File: src/rtl/reg_write_arbiter_if.sv
// Write-request bus between the compute requesters and the register-bank write arbiter.
// Requesters drive the i_* side; the arbiter drives grants and the bank write port.
interface reg_write_arbiter_if #(
    parameter int NUM_REQ    = 4,
    parameter int NUM_REGS   = 8,
    parameter int WORD_WIDTH = 32
);
    localparam int ADDR_WIDTH = $clog2(NUM_REGS);

    logic [NUM_REQ-1:0]            i_req;
    logic [NUM_REQ-1:0]            i_lock;
    logic [NUM_REQ*ADDR_WIDTH-1:0] i_addr;
    logic [NUM_REQ*WORD_WIDTH-1:0] i_data;
    logic [NUM_REQ-1:0]            o_gnt;
    logic [NUM_REGS-1:0]           o_wr_en;
    logic [WORD_WIDTH-1:0]         o_wr_data;
    logic                          o_err;
    logic                          o_busy;

    modport master (
        output i_req, i_lock, i_addr, i_data,
        input  o_gnt, o_wr_en, o_wr_data, o_err, o_busy
    );

    modport slave (
        input  i_req, i_lock, i_addr, i_data,
        output o_gnt, o_wr_en, o_wr_data, o_err, o_busy
    );
endinterface

File: src/rtl/reg_write_arbiter.sv
// Round-robin write arbiter for a register bank, with locked bursts capped at MAX_BURST beats.
// All outputs are registered; the grant cycle is also the bank's clk_en cycle.
//
//   state | meaning
//   IDLE  | no beat granted last cycle
//   GRANT | single unlocked beat granted last cycle
//   BURST | locked owner granted last cycle; count = beats issued so far
module reg_write_arbiter #(
    parameter int NUM_REQ    = 4,
    parameter int NUM_REGS   = 8,
    parameter int WORD_WIDTH = 32,
    parameter int MAX_BURST  = 4
) (
    input  logic               clk,
    input  logic               reset_n,
    reg_write_arbiter_if.slave bus
);
    localparam int ADDR_WIDTH = $clog2(NUM_REGS);
    localparam int PTR_W      = $clog2(NUM_REQ);
    localparam int CNT_W      = $clog2(MAX_BURST + 1);

    localparam logic [1:0] IDLE  = 2'd0;
    localparam logic [1:0] GRANT = 2'd1;
    localparam logic [1:0] BURST = 2'd2;

    logic [1:0]            state, state_d;
    logic [PTR_W-1:0]      rr, rr_d;
    logic [PTR_W-1:0]      owner, owner_d;
    logic [PTR_W-1:0]      win, sel;
    logic [CNT_W-1:0]      count, count_d;
    logic                  found, owner_ok, grant;
    logic [ADDR_WIDTH-1:0] addr_a [NUM_REQ];
    logic [WORD_WIDTH-1:0] data_a [NUM_REQ];
    logic [ADDR_WIDTH-1:0] sel_addr;
    logic [NUM_REQ-1:0]    gnt_d;
    logic [NUM_REGS-1:0]   wr_en_d;
    logic [WORD_WIDTH-1:0] wr_data_d;
    logic                  err_d;

    function automatic logic [PTR_W-1:0] wrap_inc(input logic [PTR_W-1:0] base, input int step);
        int s;
        s = int'(base) + step;
        if (s >= NUM_REQ) s = s - NUM_REQ;
        return PTR_W'(s);
    endfunction

    for (genvar r = 0; r < NUM_REQ; r++) begin : g_unpack
        assign addr_a[r] = bus.i_addr[r*ADDR_WIDTH +: ADDR_WIDTH];
        assign data_a[r] = bus.i_data[r*WORD_WIDTH +: WORD_WIDTH];
    end

    always_comb begin
        found = 1'b0;
        win   = rr;
        for (int k = 0; k < NUM_REQ; k++) begin
            if (!found && bus.i_req[wrap_inc(rr, k)]) begin
                found = 1'b1;
                win   = wrap_inc(rr, k);
            end
        end
    end

    assign owner_ok = (state == BURST) && bus.i_req[owner] && bus.i_lock[owner]
                      && (int'(count) < MAX_BURST);

    // A burst that ends for any reason falls straight into a fresh arbitration,
    // so the pointer (already past the owner) hands the bus to someone else.
    always_comb begin
        state_d = IDLE;
        rr_d    = rr;
        owner_d = owner;
        count_d = '0;
        grant   = 1'b0;
        sel     = owner;
        if (owner_ok) begin
            grant   = 1'b1;
            state_d = BURST;
            count_d = count + 1'b1;
        end else if (found) begin
            grant   = 1'b1;
            sel     = win;
            owner_d = win;
            rr_d    = wrap_inc(win, 1);
            if (bus.i_lock[win]) begin
                state_d = BURST;
                count_d = CNT_W'(1);
            end else begin
                state_d = GRANT;
            end
        end
    end

    assign sel_addr = addr_a[sel];

    always_comb begin
        gnt_d     = '0;
        wr_en_d   = '0;
        err_d     = 1'b0;
        wr_data_d = bus.o_wr_data;
        if (grant) begin
            gnt_d[sel] = 1'b1;
            wr_data_d  = data_a[sel];
            if (int'(sel_addr) < NUM_REGS) wr_en_d[sel_addr] = 1'b1;
            else                           err_d = 1'b1;
        end
    end

    always_ff @(posedge clk or negedge reset_n) begin
        if (!reset_n) begin
            state         <= IDLE;
            rr            <= '0;
            owner         <= '0;
            count         <= '0;
            bus.o_gnt     <= '0;
            bus.o_wr_en   <= '0;
            bus.o_wr_data <= '0;
            bus.o_err     <= 1'b0;
            bus.o_busy    <= 1'b0;
        end else begin
            state         <= state_d;
            rr            <= rr_d;
            owner         <= owner_d;
            count         <= count_d;
            bus.o_gnt     <= gnt_d;
            bus.o_wr_en   <= wr_en_d;
            bus.o_wr_data <= wr_data_d;
            bus.o_err     <= err_d;
            bus.o_busy    <= (state_d == BURST);
        end
    end

    a_gnt_onehot:   assert property (@(posedge clk) disable iff (!reset_n) $onehot0(bus.o_gnt));
    a_wr_en_onehot: assert property (@(posedge clk) disable iff (!reset_n) $onehot0(bus.o_wr_en));
    a_gnt_had_req:  assert property (@(posedge clk) disable iff (!reset_n)
                                     ~|(bus.o_gnt & ~$past(bus.i_req)));
    a_burst_cap:    assert property (@(posedge clk) disable iff (!reset_n) int'(count) <= MAX_BURST);
endmodule

File: src/flat_wrapper.sv
// flat-port wrapper written by rule: the top's interface ports become plain ports
module reg_write_arbiter_flat 
#(
    parameter int NUM_REQ    = 4,
    parameter int NUM_REGS   = 8,
    parameter int WORD_WIDTH = 32,
    parameter int MAX_BURST  = 4
)
  (clk, reset_n, bus_i_req, bus_i_lock, bus_i_addr, bus_i_data, bus_o_gnt, bus_o_wr_en, bus_o_wr_data, bus_o_err, bus_o_busy);
  reg_write_arbiter_if #(.NUM_REQ(NUM_REQ), .NUM_REGS(NUM_REGS), .WORD_WIDTH(WORD_WIDTH)) bus_i ();
  input  logic clk;
  input  logic reset_n;
  input wire logic [$bits(bus_i.i_req)-1:0] bus_i_req;
  input wire logic [$bits(bus_i.i_lock)-1:0] bus_i_lock;
  input wire logic [$bits(bus_i.i_addr)-1:0] bus_i_addr;
  input wire logic [$bits(bus_i.i_data)-1:0] bus_i_data;
  output wire logic [$bits(bus_i.o_gnt)-1:0] bus_o_gnt;
  output wire logic [$bits(bus_i.o_wr_en)-1:0] bus_o_wr_en;
  output wire logic [$bits(bus_i.o_wr_data)-1:0] bus_o_wr_data;
  output wire logic [$bits(bus_i.o_err)-1:0] bus_o_err;
  output wire logic [$bits(bus_i.o_busy)-1:0] bus_o_busy;
  assign bus_i.i_req = bus_i_req;
  assign bus_i.i_lock = bus_i_lock;
  assign bus_i.i_addr = bus_i_addr;
  assign bus_i.i_data = bus_i_data;
  assign bus_o_gnt = bus_i.o_gnt;
  assign bus_o_wr_en = bus_i.o_wr_en;
  assign bus_o_wr_data = bus_i.o_wr_data;
  assign bus_o_err = bus_i.o_err;
  assign bus_o_busy = bus_i.o_busy;
  reg_write_arbiter #(.NUM_REQ(NUM_REQ), .NUM_REGS(NUM_REGS), .WORD_WIDTH(WORD_WIDTH), .MAX_BURST(MAX_BURST)) u_core (.clk(clk), .reset_n(reset_n), .bus(bus_i));
endmodule
File: config.mk
export PLATFORM = ihp-sg13g2
export DESIGN_NAME = reg_write_arbiter_flat
export DESIGN_NICKNAME = d
export VERILOG_FILES = /design/src/rtl/reg_write_arbiter_if.sv /design/src/rtl/reg_write_arbiter.sv /design/src/flat_wrapper.sv
export SDC_FILE = /design/constraint.sdc
export NUM_CORES = 1
export LEC_CHECK = 0
export BUFFER_PORTS_ARGS = -buffer_cell sg13g2_buf_2
export CAP_MARGIN = 0
export CELL_PAD_IN_SITES_DETAIL_PLACEMENT = 1
export CELL_PAD_IN_SITES_GLOBAL_PLACEMENT = 1
export CORE_MARGIN = 30
export CORE_UTILIZATION = 37
export CTS_BUF_LIST = sg13g2_buf_2
export DETAILED_ROUTE_END_ITERATION = 16
export HOLD_SLACK_MARGIN = 0.08
export PLACE_DENSITY = 0.93
export SLEW_MARGIN = 20
export SYNTH_ARGS = -nofsm -noshare
export SYNTH_HDL_FRONTEND = slang
export SYNTH_SLANG_ARGS = --single-unit
export TNS_END_PERCENT = 50
File: constraint.sdc
create_clock -name clk -period 1.72 [get_ports clk]
set_input_delay 0.172 -clock clk [delete_from_list [all_inputs] [get_ports clk]]
set_output_delay 0.172 -clock clk [all_outputs]
set_load 0.03 [all_outputs]
==> flow_metrics.py, run 1 <==
metrics = {
    "synth": {
        "synthMuxAreaShare": 0.350,
        "yosysSeqAreaShare": 0.448,
        "synth_compound_area_frac": 0.0591,
        "syn_area_per_cell_um2": 24.1,
        "synth_ff_type": "dfrbpq_1",
        "ys_warn_count": 1,
        "synth_area_um2": 5800,
        "synth_comb_area_leader": "multiplexers",
        "ys_types": 30,
        "synth_xor_area_frac": 0.00501,
        "mappedNetlistNets": 391,
        "synthSimpleGateAreaFrac": 0.0864,
        "synthCells": 241,
        "synth-seq-cells": 53,
    },
    "sta": {
        "drv_fanout": 0,
        "rsz0062_at_grt": "false",
        "clock_skew_ns": 0.0190,
        "drv_slew": 0,
        "hold_viol": 0,
        "worst_slack_ns": 0.0865,
        "hold-worst-slack_ns": 0.212,
        "max_freq_ghz": 0.612,
        "period_minus_slack_ns": 1.63,
        "relSlewSlack": 0.866,
        "setup_tns_ns": 0,
        "finalSetupViolations": 0,
        "worst_pin_slew_ns": 0.335,
        "period_share": 0.950,
    },
    "critical_path": {
        "critPathLaunchType": "flip-flop",
        "crit_type": "reg2reg",
        "r2r_cells": 9,
        "r2r-end": "u_core.bus.o_wr_en[1]$_DFF_PN0_",
        "critPathMaxFanout": 6,
        "crit_arrival_ns": 1.74,
        "r2r-start": "u_core.owner[0]$_DFF_PN0_",
        "crit_path_end_kind": "flip-flop",
        "rrSetupSlack_ns": 0.09,
        "cp.required_ns": 1.82,
    },
    "placed_design": {
        "dp.cells": 459,
        "port-buffer-count": 194,
        "gp_congestion": 0.635,
        "hpwl_um": 17200,
        "placed_area_um2": 7730,
        "post-place-ws_ns": 0.0437,
    },
    "global_route": {
        "grt_util_metal2": 0.180,
        "grt-ovfl-total": 0,
        "metal3_usage": 0.121,
        "antenna_found_initial": 0,
        "track_usage": 0.0744,
        "grt_util_metal4": 0.00325,
        "first_global_vias": 3238,
        "grt_max_degree": 9,
        "grt.busiest_layer": "Metal2",
        "grt_pass1_wl_um": 27200,
    },
    "final_layout": {
        "nets": 626,
        "fillers": 1039,
        "postLayoutCoreUtil": 0.508,
        "diodes": 0,
        "stdcell_count": 477,
        "layout-area-overhead-vs-synth_pct": 36.3,
        "drive_gt1_frac": 0.472,
        "stdcell_area_um2": 7900,
    },
    "clock_tree": {
        "worst_setup_hold_path_clk_slew_ns": 0.08,
        "cts_tree": "built",
        "root_buffer": "buf_2",
        "ctsHtreeMaxLevel": 3,
        "clock_latency_ns": 0.27,
        "cts_sinks": 53,
        "cts_buffers": 9,
        "clk_path_buf_depth": 2,
    },
    "hold_path": {
        "hold-path-cell-count": 3,
        "hp-class": "in2reg",
        "hp-start": "bus_i_lock[0]",
        "min_to": "u_core.state[0]$_DFF_PN0_",
    },
    "routing": {
        "dr_total_vias": 2904,
        "avgViaCountPerCell": 6.09,
        "route.antenna.remaining_nets": 0,
        "wire_per_inst_um": 41.0,
        "drtIter0Drc": 155,
        "dr.pass1.iters": 4,
        "drcViolationCount": 0,
        "drt-total-wl_um": 19500,
    },
    "die": {
        "die_h_um": 185,
        "start_util": 0.372,
        "core.rowCount": 33,
        "fp.dieW_um": 185,
        "io_pins": 196,
        "nWellTaps": 0,
        "die_area_um2": 34300,
        "coreArea_um2": 15600,
    },
    "power": {
        "power.leakage_nw": 486,
        "pwr_density_cell_nw_per_um2": 818,
        "p_total_mw": 6.46,
        "vdd_drop_max_uv": 9850,
    },
    "outcome": {
        "status": "finished clean",
    },
    "run": {
        "max_cap_violations": 0,
    },
}
==> sequential cells by signal, summed over array words and instances (netlist names) <==
signal	count
u_core.owner	2
u_core.bus.o_wr_data	32
u_core.bus.o_busy	1
u_core.count	3
u_core.state	1
u_core.bus.o_gnt	4
u_core.bus.o_wr_en	8
u_core.rr	2
==> worst max-delay path: stages (launching register included) <==
cell      delay [ns]
dfrbpq_2        0.23
inv_1           0.06
nor4_2          0.18
buf_2           0.13
a22oi_1         0.09
o21ai_1         0.12
buf_2           0.16
a21oi_1         0.11
or3_1           0.20
a221oi_1        0.19
==> cell usage in the layout, fill, tap and decap left out, types with 3 or more instances in the layout <==
cell type,count
a21o_1,4
a21oi_1,5
a221oi_1,7
a22oi_1,5
and2_1,6
buf_1,30
buf_2,208
buf_8,6
dfrbpq_1,51
inv_1,16
mux2_1,33
mux4_1,37
nand2_1,9
nand2b_1,3
nand3_1,3
nor2_1,12
nor2b_1,3
nor3_1,7
o21ai_1,10
or3_1,3
==> worst max-delay path by stage <==
stage,slack (ns),to,from
floorplan,0.22,u_core.bus.o_wr_en[0]$_DFF_PN0_,u_core.bus.o_busy$_DFF_PN0_
global placement,0.14,u_core.bus.o_wr_data[7]$_DFFE_PN0P_,bus_i_req[0]
detailed placement,0.04,u_core.bus.o_wr_en[1]$_DFF_PN0_,bus_i_req[3]
CTS,0.02,u_core.bus.o_wr_en[1]$_DFF_PN0_,u_core.owner[0]$_DFF_PN0_
global route,0.007,u_core.bus.o_wr_en[2]$_DFF_PN0_,u_core.bus.o_busy$_DFF_PN0_
finish,0.09,u_core.bus.o_wr_en[1]$_DFF_PN0_,u_core.owner[0]$_DFF_PN0_
==> kinds of logic (layout without fill, tap and decap cells) <==
family,count (synthesis),after routing
AOI/OAI and AO/OA,31,31
xor gates and xnor gates,2,2
buffers and inverters,29,265
DFF,53,53
muxes,71,71
other,1,1
and+or+nand+nor,54,54
==> what timing repair did <==
action | 4_1_cts | 5_1_grt
hold endpoints to repair | 0 | 2
resized for setup | 0 | 6
hold buffers | 0 | 1
endpoints found under the setup margin | 0 | 34
setup buffers | 0 | 5
==> routing by layer <==
layer   share of wire  routed length (um)
Metal2           0.53               10300
Metal5              0                   0
Metal3           0.45                8740
Metal4          0.026                 516
==> cell usage after synthesis (all sizes together), types with 4 or more instances <==
master / number / area, um^2
mux4: 37 / 1410
a22oi: 5 / 54.2
nor3: 7 / 63.5
inv: 15 / 85.3
a21oi: 5 / 45.4
a221oi: 7 / 102
buf: 14 / 210
mux2: 34 / 617
and2: 6 / 54.4
nor2: 12 / 87.1
o21ai: 10 / 90.7
dfrbpq: 53 / 2600
a21o: 4 / 50.8
nand2: 11 / 87.1
==> report_power, final <==
part,switching [mW],total (mW),internal [mW]
logic,1.61,3.44,1.83
clock network,0.260,0.370,0.110
registers,0.200,2.66,2.46
total,2.07,6.46,4.40
==> final cells by class <==
class / count / area (um^2) / area share
Tie cell: 1 / 7.26 / 0.000918
Sequential cell: 53 / 2600 / 0.329
Timing Repair Buffer: 238 / 2210 / 0.280
Multi-Input combinational cell: 158 / 2900 / 0.367
Clock buffer: 9 / 81.6 / 0.0103
Inverter: 15 / 85.3 / 0.0108
Clock inverter: 3 / 16.3 / 0.00207
Note: power is estimated with default switching activity, not from simulation.
==> inputs of run 2 (changes only) <==
--- a/config.mk
+++ b/config.mk
@@ -14,6 +14,7 @@
 export CTS_BUF_LIST = sg13g2_buf_2
 export DETAILED_ROUTE_END_ITERATION = 16
 export HOLD_SLACK_MARGIN = 0.08
+export MAX_ROUTING_LAYER = Metal4
 export PLACE_DENSITY = 0.93
 export SLEW_MARGIN = 20
 export SYNTH_ARGS = -nofsm -noshare
==> run 2 against run 1 <==
Against the previous run:
- non-clock buffer count stayed put
- largest power group unchanged
- combinational power hardly changed
- clock-buffer cell count stayed put
- global-route usage is 2.9 points higher
- wire length hardly changed
- register-to-register slack better by 0.02 ns
- clock skew is 0.0015 ns lower
- highest routed layer unchanged
- final area stayed put
- clock power hardly changed
- sequential power hardly changed
==> flow_metrics.py, run 2 (synthesized netlist as in run 1, its figures left out) <==
metrics = {
    "outcome": {
        "status": "finished clean",
    },
    "placed_design": {
        "hpwl_um": 17200,
        "port-buffer-count": 194,
        "dp.cells": 459,
        "gp_congestion": 0.801,
    },
    "global_route": {
        "grt_max_degree": 9,
        "antenna_found_initial": 0,
        "grt_pass1_wl_um": 27300,
        "grt-ovfl-total": 0,
        "track_usage": 0.103,
        "first_global_vias": 3264,
    },
    "critical_path": {
        "critPathMaxFanout": 6,
        "r2r-start": "u_core.owner[0]$_DFF_PN0_",
        "path_cells": "inv_1 -> nor4_2 -> buf_2 -> a22oi_1 -> o21ai_1 -> buf_2 -> a21oi_1 -> or3_1 -> a221oi_1",
        "rrSetupSlack_ns": 0.11,
        "crit_path_end_kind": "flip-flop",
        "critPathLaunchType": "flip-flop",
        "crit_type": "reg2reg",
        "cp_slowest_cell": "dfrbpq_2",
        "r2r-end": "u_core.bus.o_wr_en[1]$_DFF_PN0_",
        "r2r_cells": 9,
        "crit_arrival_ns": 1.72,
        "cp.required_ns": 1.83,
        "cpMostUsedCell": "buf_2",
        "max_stage_delay_ns": 0.23,
    },
    "final_layout": {
        "diodes": 0,
        "nets": 626,
        "final_common_cell": "buf_2",
        "largest_register": "u_core.bus.o_wr_data",
        "largest_reg_flops": 32,
        "drive_gt1_frac": 0.472,
        "largestRegisters": "u_core.bus.o_wr_data (32), u_core.bus.o_wr_en (8), u_core.bus.o_gnt (4)",
        "layout_common_cells": "buf_2 (208), dfrbpq_1 (51), mux4_1 (37)",
        "stdcell_count": 477,
        "layout-area-overhead-vs-synth_pct": 36.3,
    },
    "sta": {
        "max_freq_ghz": 0.621,
        "drv_fanout": 0,
        "rsz0062_at_grt": "false",
        "period_share": 0.936,
        "finalSetupViolations": 0,
        "drv_slew": 0,
        "clock_skew_ns": 0.0175,
        "hold_viol": 0,
        "period_minus_slack_ns": 1.61,
        "relSlewSlack": 0.871,
        "setup_tns_ns": 0,
        "worst_pin_slew_ns": 0.323,
    },
    "power": {
        "pwr_density_cell_nw_per_um2": 817,
        "power.leakage_nw": 486,
        "vdd_drop_max_uv": 9830,
    },
    "hold_path": {
        "hold-path-cell-count": 3,
        "hp-class": "in2reg",
        "hp-start": "bus_i_lock[1]",
        "min_to": "u_core.state[0]$_DFF_PN0_",
    },
    "routing": {
        "dr_total_vias": 2906,
        "metal4WireLength_um": 607,
        "drcViolationCount": 0,
        "drt-total-wl_um": 19500,
        "avgViaCountPerCell": 6.09,
        "drtIter0Drc": 130,
        "metal2Wirelength_um": 10200,
        "dr_wl_metal3_um": 8700,
        "wire_per_inst_um": 40.9,
        "dr.pass1.iters": 4,
        "route.antenna.remaining_nets": 0,
    },
    "clock_tree": {
        "cts_tree": "built",
        "root_buffer": "buf_2",
        "worst_setup_hold_path_clk_slew_ns": 0.08,
        "cts_sinks": 53,
        "ctsHtreeMaxLevel": 3,
        "clk_path_buf_depth": 2,
        "cts_buffers": 9,
        "clock_latency_ns": 0.27,
    },
    "die": {
        "die_area_um2": 34300,
        "die_h_um": 185,
        "coreArea_um2": 15600,
        "io_pins": 196,
        "start_util": 0.372,
        "core.rowCount": 33,
        "nWellTaps": 0,
        "fp.dieW_um": 185,
    },
    "run": {
        "max_cap_violations": 0,
    },
}
-- run 2: cell counts in the layout (fill, tap and decap cells not counted) --
Identical to the previous run, type by type.
-- run 2: power breakdown --
group / switching (mW) / internal (mW) / total (mW)
sequential: 0.199 / 2.46 / 2.66
clock: 0.259 / 0.110 / 0.369
combinational: 1.60 / 1.83 / 3.43
-- run 2: per-layer routing --
metal   vias up  share of wire  track usage
Metal5        -              0            -
Metal4        0          0.031      0.00325
Metal3       81           0.45        0.121
Metal2     1354           0.52        0.180
Metal1     1471              -            -
-- run 2: cell type report --
cell class | count | area (um^2)
clock buffers | 9 | 81.6
clock inverters | 3 | 16.3
fillers | 1039 | 7670
inverters | 15 | 85.3
multi-input cells | 158 | 2900
flip-flops and latches | 53 | 2600
tie cells | 1 | 7.26
repair buffers | 238 | 2210
-- run 2: timing repair --
item / 4_1_cts / 5_1_grt
setup buffers: 0 / 5
gates resized for setup: 0 / 6
endpoints found under the hold margin: 0 / 1
hold buffers: 0 / 1
setup endpoints to repair: 0 / 34
-- run 2: worst max-delay path: cells and delay by family, from the launching register on --
family,cells,cell delay (ns)
AO/OA/AOI/OAI,4,0.50
flip-flops,1,0.23
buffers and inverters,3,0.36
AND/OR/NAND/NOR,2,0.38
-- run 2: per-stage QoR --
stage          cell area (um^2)  utilization  setup WS, ns  hold slack [ns]  power [mW]
2_1_floorplan              5800            -         0.217            0.269        5.09
3_3_place_gp               7730        0.497         0.141            0.278        5.98
3_5_place_dp               7730        0.497        0.0437            0.287        6.10
4_1_cts                    7830        0.503        0.0161           0.0946        6.47
5_1_grt                    7900        0.508       0.00710            0.178        6.78
6_report                   7900        0.508         0.110            0.203        6.46
-- run 2: how the worst max path moves through the flow --
stage	startpoint	end	slack (ns)	cells after the start
6_report	u_core.owner[0]$_DFF_PN0_	u_core.bus.o_wr_en[1]$_DFF_PN0_	0.11	9
5_1_grt	u_core.bus.o_busy$_DFF_PN0_	u_core.bus.o_wr_en[2]$_DFF_PN0_	0.007	9
4_1_cts	u_core.owner[0]$_DFF_PN0_	u_core.bus.o_wr_en[1]$_DFF_PN0_	0.02	9
3_5_place_dp	bus_i_req[3]	u_core.bus.o_wr_en[1]$_DFF_PN0_	0.04	9
3_3_place_gp	bus_i_req[0]	u_core.bus.o_wr_data[7]$_DFFE_PN0P_	0.14	8
2_1_floorplan	u_core.bus.o_busy$_DFF_PN0_	u_core.bus.o_wr_en[0]$_DFF_PN0_	0.22	7
==> inputs of run 3 (changes only) <==
--- a/config.mk
+++ b/config.mk
@@ -16,6 +16,7 @@
 export HOLD_SLACK_MARGIN = 0.08
 export MAX_ROUTING_LAYER = Metal4
 export PLACE_DENSITY = 0.93
+export REMOVE_ABC_BUFFERS = 1
 export SLEW_MARGIN = 20
 export SYNTH_ARGS = -nofsm -noshare
 export SYNTH_HDL_FRONTEND = slang
==> run 3 against run 2 <==
Against the previous run:
- core utilization down 0.66 points
- via count up 1.8%
- cell count down 1.5%
- register-to-register slack worse by 0.03 ns
- power down 1.1%
- first-iteration DRC count up 43%
- clock-buffer cell count unchanged
- global-route usage up 0.060 points
- wire length up 1.4%
- fmax down 1.7%
- clock power up 3%
- critical path type unchanged
- critical endpoint is now u_core.bus.o_wr_data[29]$_DFFE_PN0P_
- largest cell class unchanged
==> flow_metrics.py, run 3 (synthesized netlist as in run 1, its figures left out) <==
metrics = {
    "outcome": {
        "status": "finished clean",
    },
    "power": {
        "seqPwrFrac": 0.417,
        "switching_power_mw": 2.05,
        "power_frac_comb": 0.524,
        "swShare": 0.322,
        "p_total_mw": 6.38,
        "power.leakage_nw": 494,
        "pwr_density_cell_nw_per_um2": 819,
        "intPower_mw": 4.33,
        "clockPowerShare": 0.060,
        "vdd_drop_max_uv": 9820,
    },
    "die": {
        "core.rowCount": 33,
        "io_pins": 196,
        "die_area_um2": 34300,
        "fp.dieW_um": 185,
        "coreArea_um2": 15600,
        "die_h_um": 185,
        "nWellTaps": 0,
        "start_util": 0.372,
    },
    "final_layout": {
        "largestRegisters": "u_core.bus.o_wr_data (32), u_core.bus.o_wr_en (8), u_core.bus.o_gnt (4)",
        "nets": 619,
        "largest_register": "u_core.bus.o_wr_data",
        "layout-area-overhead-vs-synth_pct": 34.5,
        "final_common_cell": "buf_2",
        "fillers": 1033,
        "largest_reg_flops": 32,
        "layout_common_cells": "buf_2 (208), dfrbpq_1 (52), mux4_1 (37)",
        "drive_gt1_frac": 0.472,
        "diodes": 0,
    },
    "sta": {
        "period_share": 0.953,
        "period_minus_slack_ns": 1.64,
        "drv_fanout": 0,
        "hold_viol": 0,
        "worst_pin_slew_ns": 0.301,
        "worst_slack_ns": 0.0817,
        "drv_slew": 0,
        "finalSetupViolations": 0,
        "relSlewSlack": 0.880,
        "clock_skew_ns": 0.0133,
        "max_freq_ghz": 0.610,
    },
    "routing": {
        "dr_total_vias": 2959,
        "metal4WireLength_um": 651,
        "metal2Wirelength_um": 11400,
        "drtIter0Drc": 186,
        "drt-total-wl_um": 19800,
        "dr.pass1.iters": 4,
        "dr_wl_metal3_um": 7770,
        "wire_per_inst_um": 42.1,
        "drcViolationCount": 0,
        "route.antenna.remaining_nets": 0,
        "avgViaCountPerCell": 6.30,
    },
    "global_route": {
        "grt_max_degree": 9,
        "grt_pass1_wl_um": 27100,
        "grt-ovfl-total": 0,
        "track_usage": 0.104,
        "first_global_vias": 3117,
        "antenna_found_initial": 0,
    },
    "clock_tree": {
        "worst_setup_hold_path_clk_slew_ns": 0.09,
        "hold_buffers": 0,
        "cts_buffers": 9,
        "cts_sinks": 53,
        "ctsHtreeMaxLevel": 3,
        "root_buffer": "buf_2",
        "cts_tree": "built",
        "clk_path_buf_depth": 2,
        "clock_latency_ns": 0.27,
    },
    "critical_path": {
        "max_stage_delay_ns": 0.28,
        "r2r-start": "u_core.owner[0]$_DFF_PN0_",
        "cp_slowest_cell": "mux4_1",
        "crit_type": "reg2reg",
        "crit_family": "buffers and inverters",
        "cp.required_ns": 1.89,
        "crit_arrival_ns": 1.81,
        "critPathLaunchType": "flip-flop",
        "critPathLaunch": "u_core.owner[0]$_DFF_PN0_",
        "critPathMaxFanout": 7,
        "path_cells": "buf_1 -> nor4_2 -> buf_1 -> a22oi_1 -> nand2_2 -> buf_8 -> buf_1 -> mux4_1 -> mux2_1",
        "crit_path_end_kind": "flip-flop",
        "cpMostUsedCell": "buf_1",
        "critPathBufInv": 4,
    },
    "placed_design": {
        "gp_congestion": 0.775,
        "post-place-ws_ns": 0.0163,
        "hpwl_um": 17300,
        "port-buffer-count": 194,
    },
    "hold_path": {
        "hp-class": "in2async",
    },
    "run": {
        "max_cap_violations": 0,
    },
}
run 3: cell count changes in the layout (fill, tap and decap cells not counted):
cell           change
buf_1              -4
buf_8              -3
buf_4              +1
dfrbpq_1           +1
dfrbpq_2           -1
dlygate4sd3_1      -1
run 3: final cells by class:
type	instances	area, um^2	share of cell area
Clock inverter	3	16.3	0.00209
Tie cell	1	7.26	0.000931
Sequential cell	53	2600	0.333
Clock buffer	9	81.6	0.0105
Timing Repair Buffer	231	2110	0.270
Inverter	15	85.3	0.0109
Multi-Input combinational cell	158	2900	0.372
run 3: power groups by stage:
stage	Combinational (mW)	Clock, mW	Sequential [mW]
6_report	3.34	0.381	2.66
5_1_grt	3.52	0.445	2.70
4_1_cts	3.34	0.400	2.66
3_5_place_dp	3.33	0	2.70
3_3_place_gp	3.23	0	2.68
2_1_floorplan	1.93	0	3.12
run 3: final timing paths:
kind | cells past startpoint | endpoint | slack [ns]
max in group asynchronous | 3 | u_core.owner[0]$_DFF_PN0_ | 1.03
hold / removal | 1 | u_core.bus.o_wr_data[25]$_DFFE_PN0P_ | 0.13
setup / recovery | 9 | u_core.bus.o_wr_data[29]$_DFFE_PN0P_ | 0.08
setup reg to reg | 9 | u_core.bus.o_wr_data[29]$_DFFE_PN0P_ | 0.08
min in group clk | 3 | u_core.state[0]$_DFF_PN0_ | 0.20
hold reg to reg | 1 | u_core.count[2]$_DFF_PN0_ | 0.31
run 3: metal layers:
metal   vias up  track usage  share of wire
Metal5        -            -              0
Metal4        0      0.00391          0.033
Metal3       89        0.104           0.39
Metal2     1411        0.204           0.57
Metal1     1459            -              -
run 3: per-stage QoR:
step	std cells	util	instance area (um^2)	hold WS, ns	TNS (ns)
2_1_floorplan	227	-	5590	0.269	-11.31
4_1_cts	469	0.499	7770	0.120	0
6_report	470	0.501	7800	0.129	0
5_1_grt	470	0.501	7800	0.0948	-0.0368
3_5_place_dp	457	0.493	7670	0.296	0
3_3_place_gp	457	0.493	7670	0.276	0
run 3: worst reg2reg max path, stage delays in order (launching register included):
cell and delay (ns):
dfrbpq_1 0.19, buf_1 0.11, nor4_2 0.19, buf_1 0.15, a22oi_1 0.12, nand2_2 0.08, buf_8 0.11, buf_1 0.19
mux4_1 0.28, mux2_1 0.12
run 3: what timing repair did:
action / in CTS / in global routing
gates resized for setup: 0 / 6
setup buffers: 0 / 1
endpoints found under the setup margin: 0 / 32
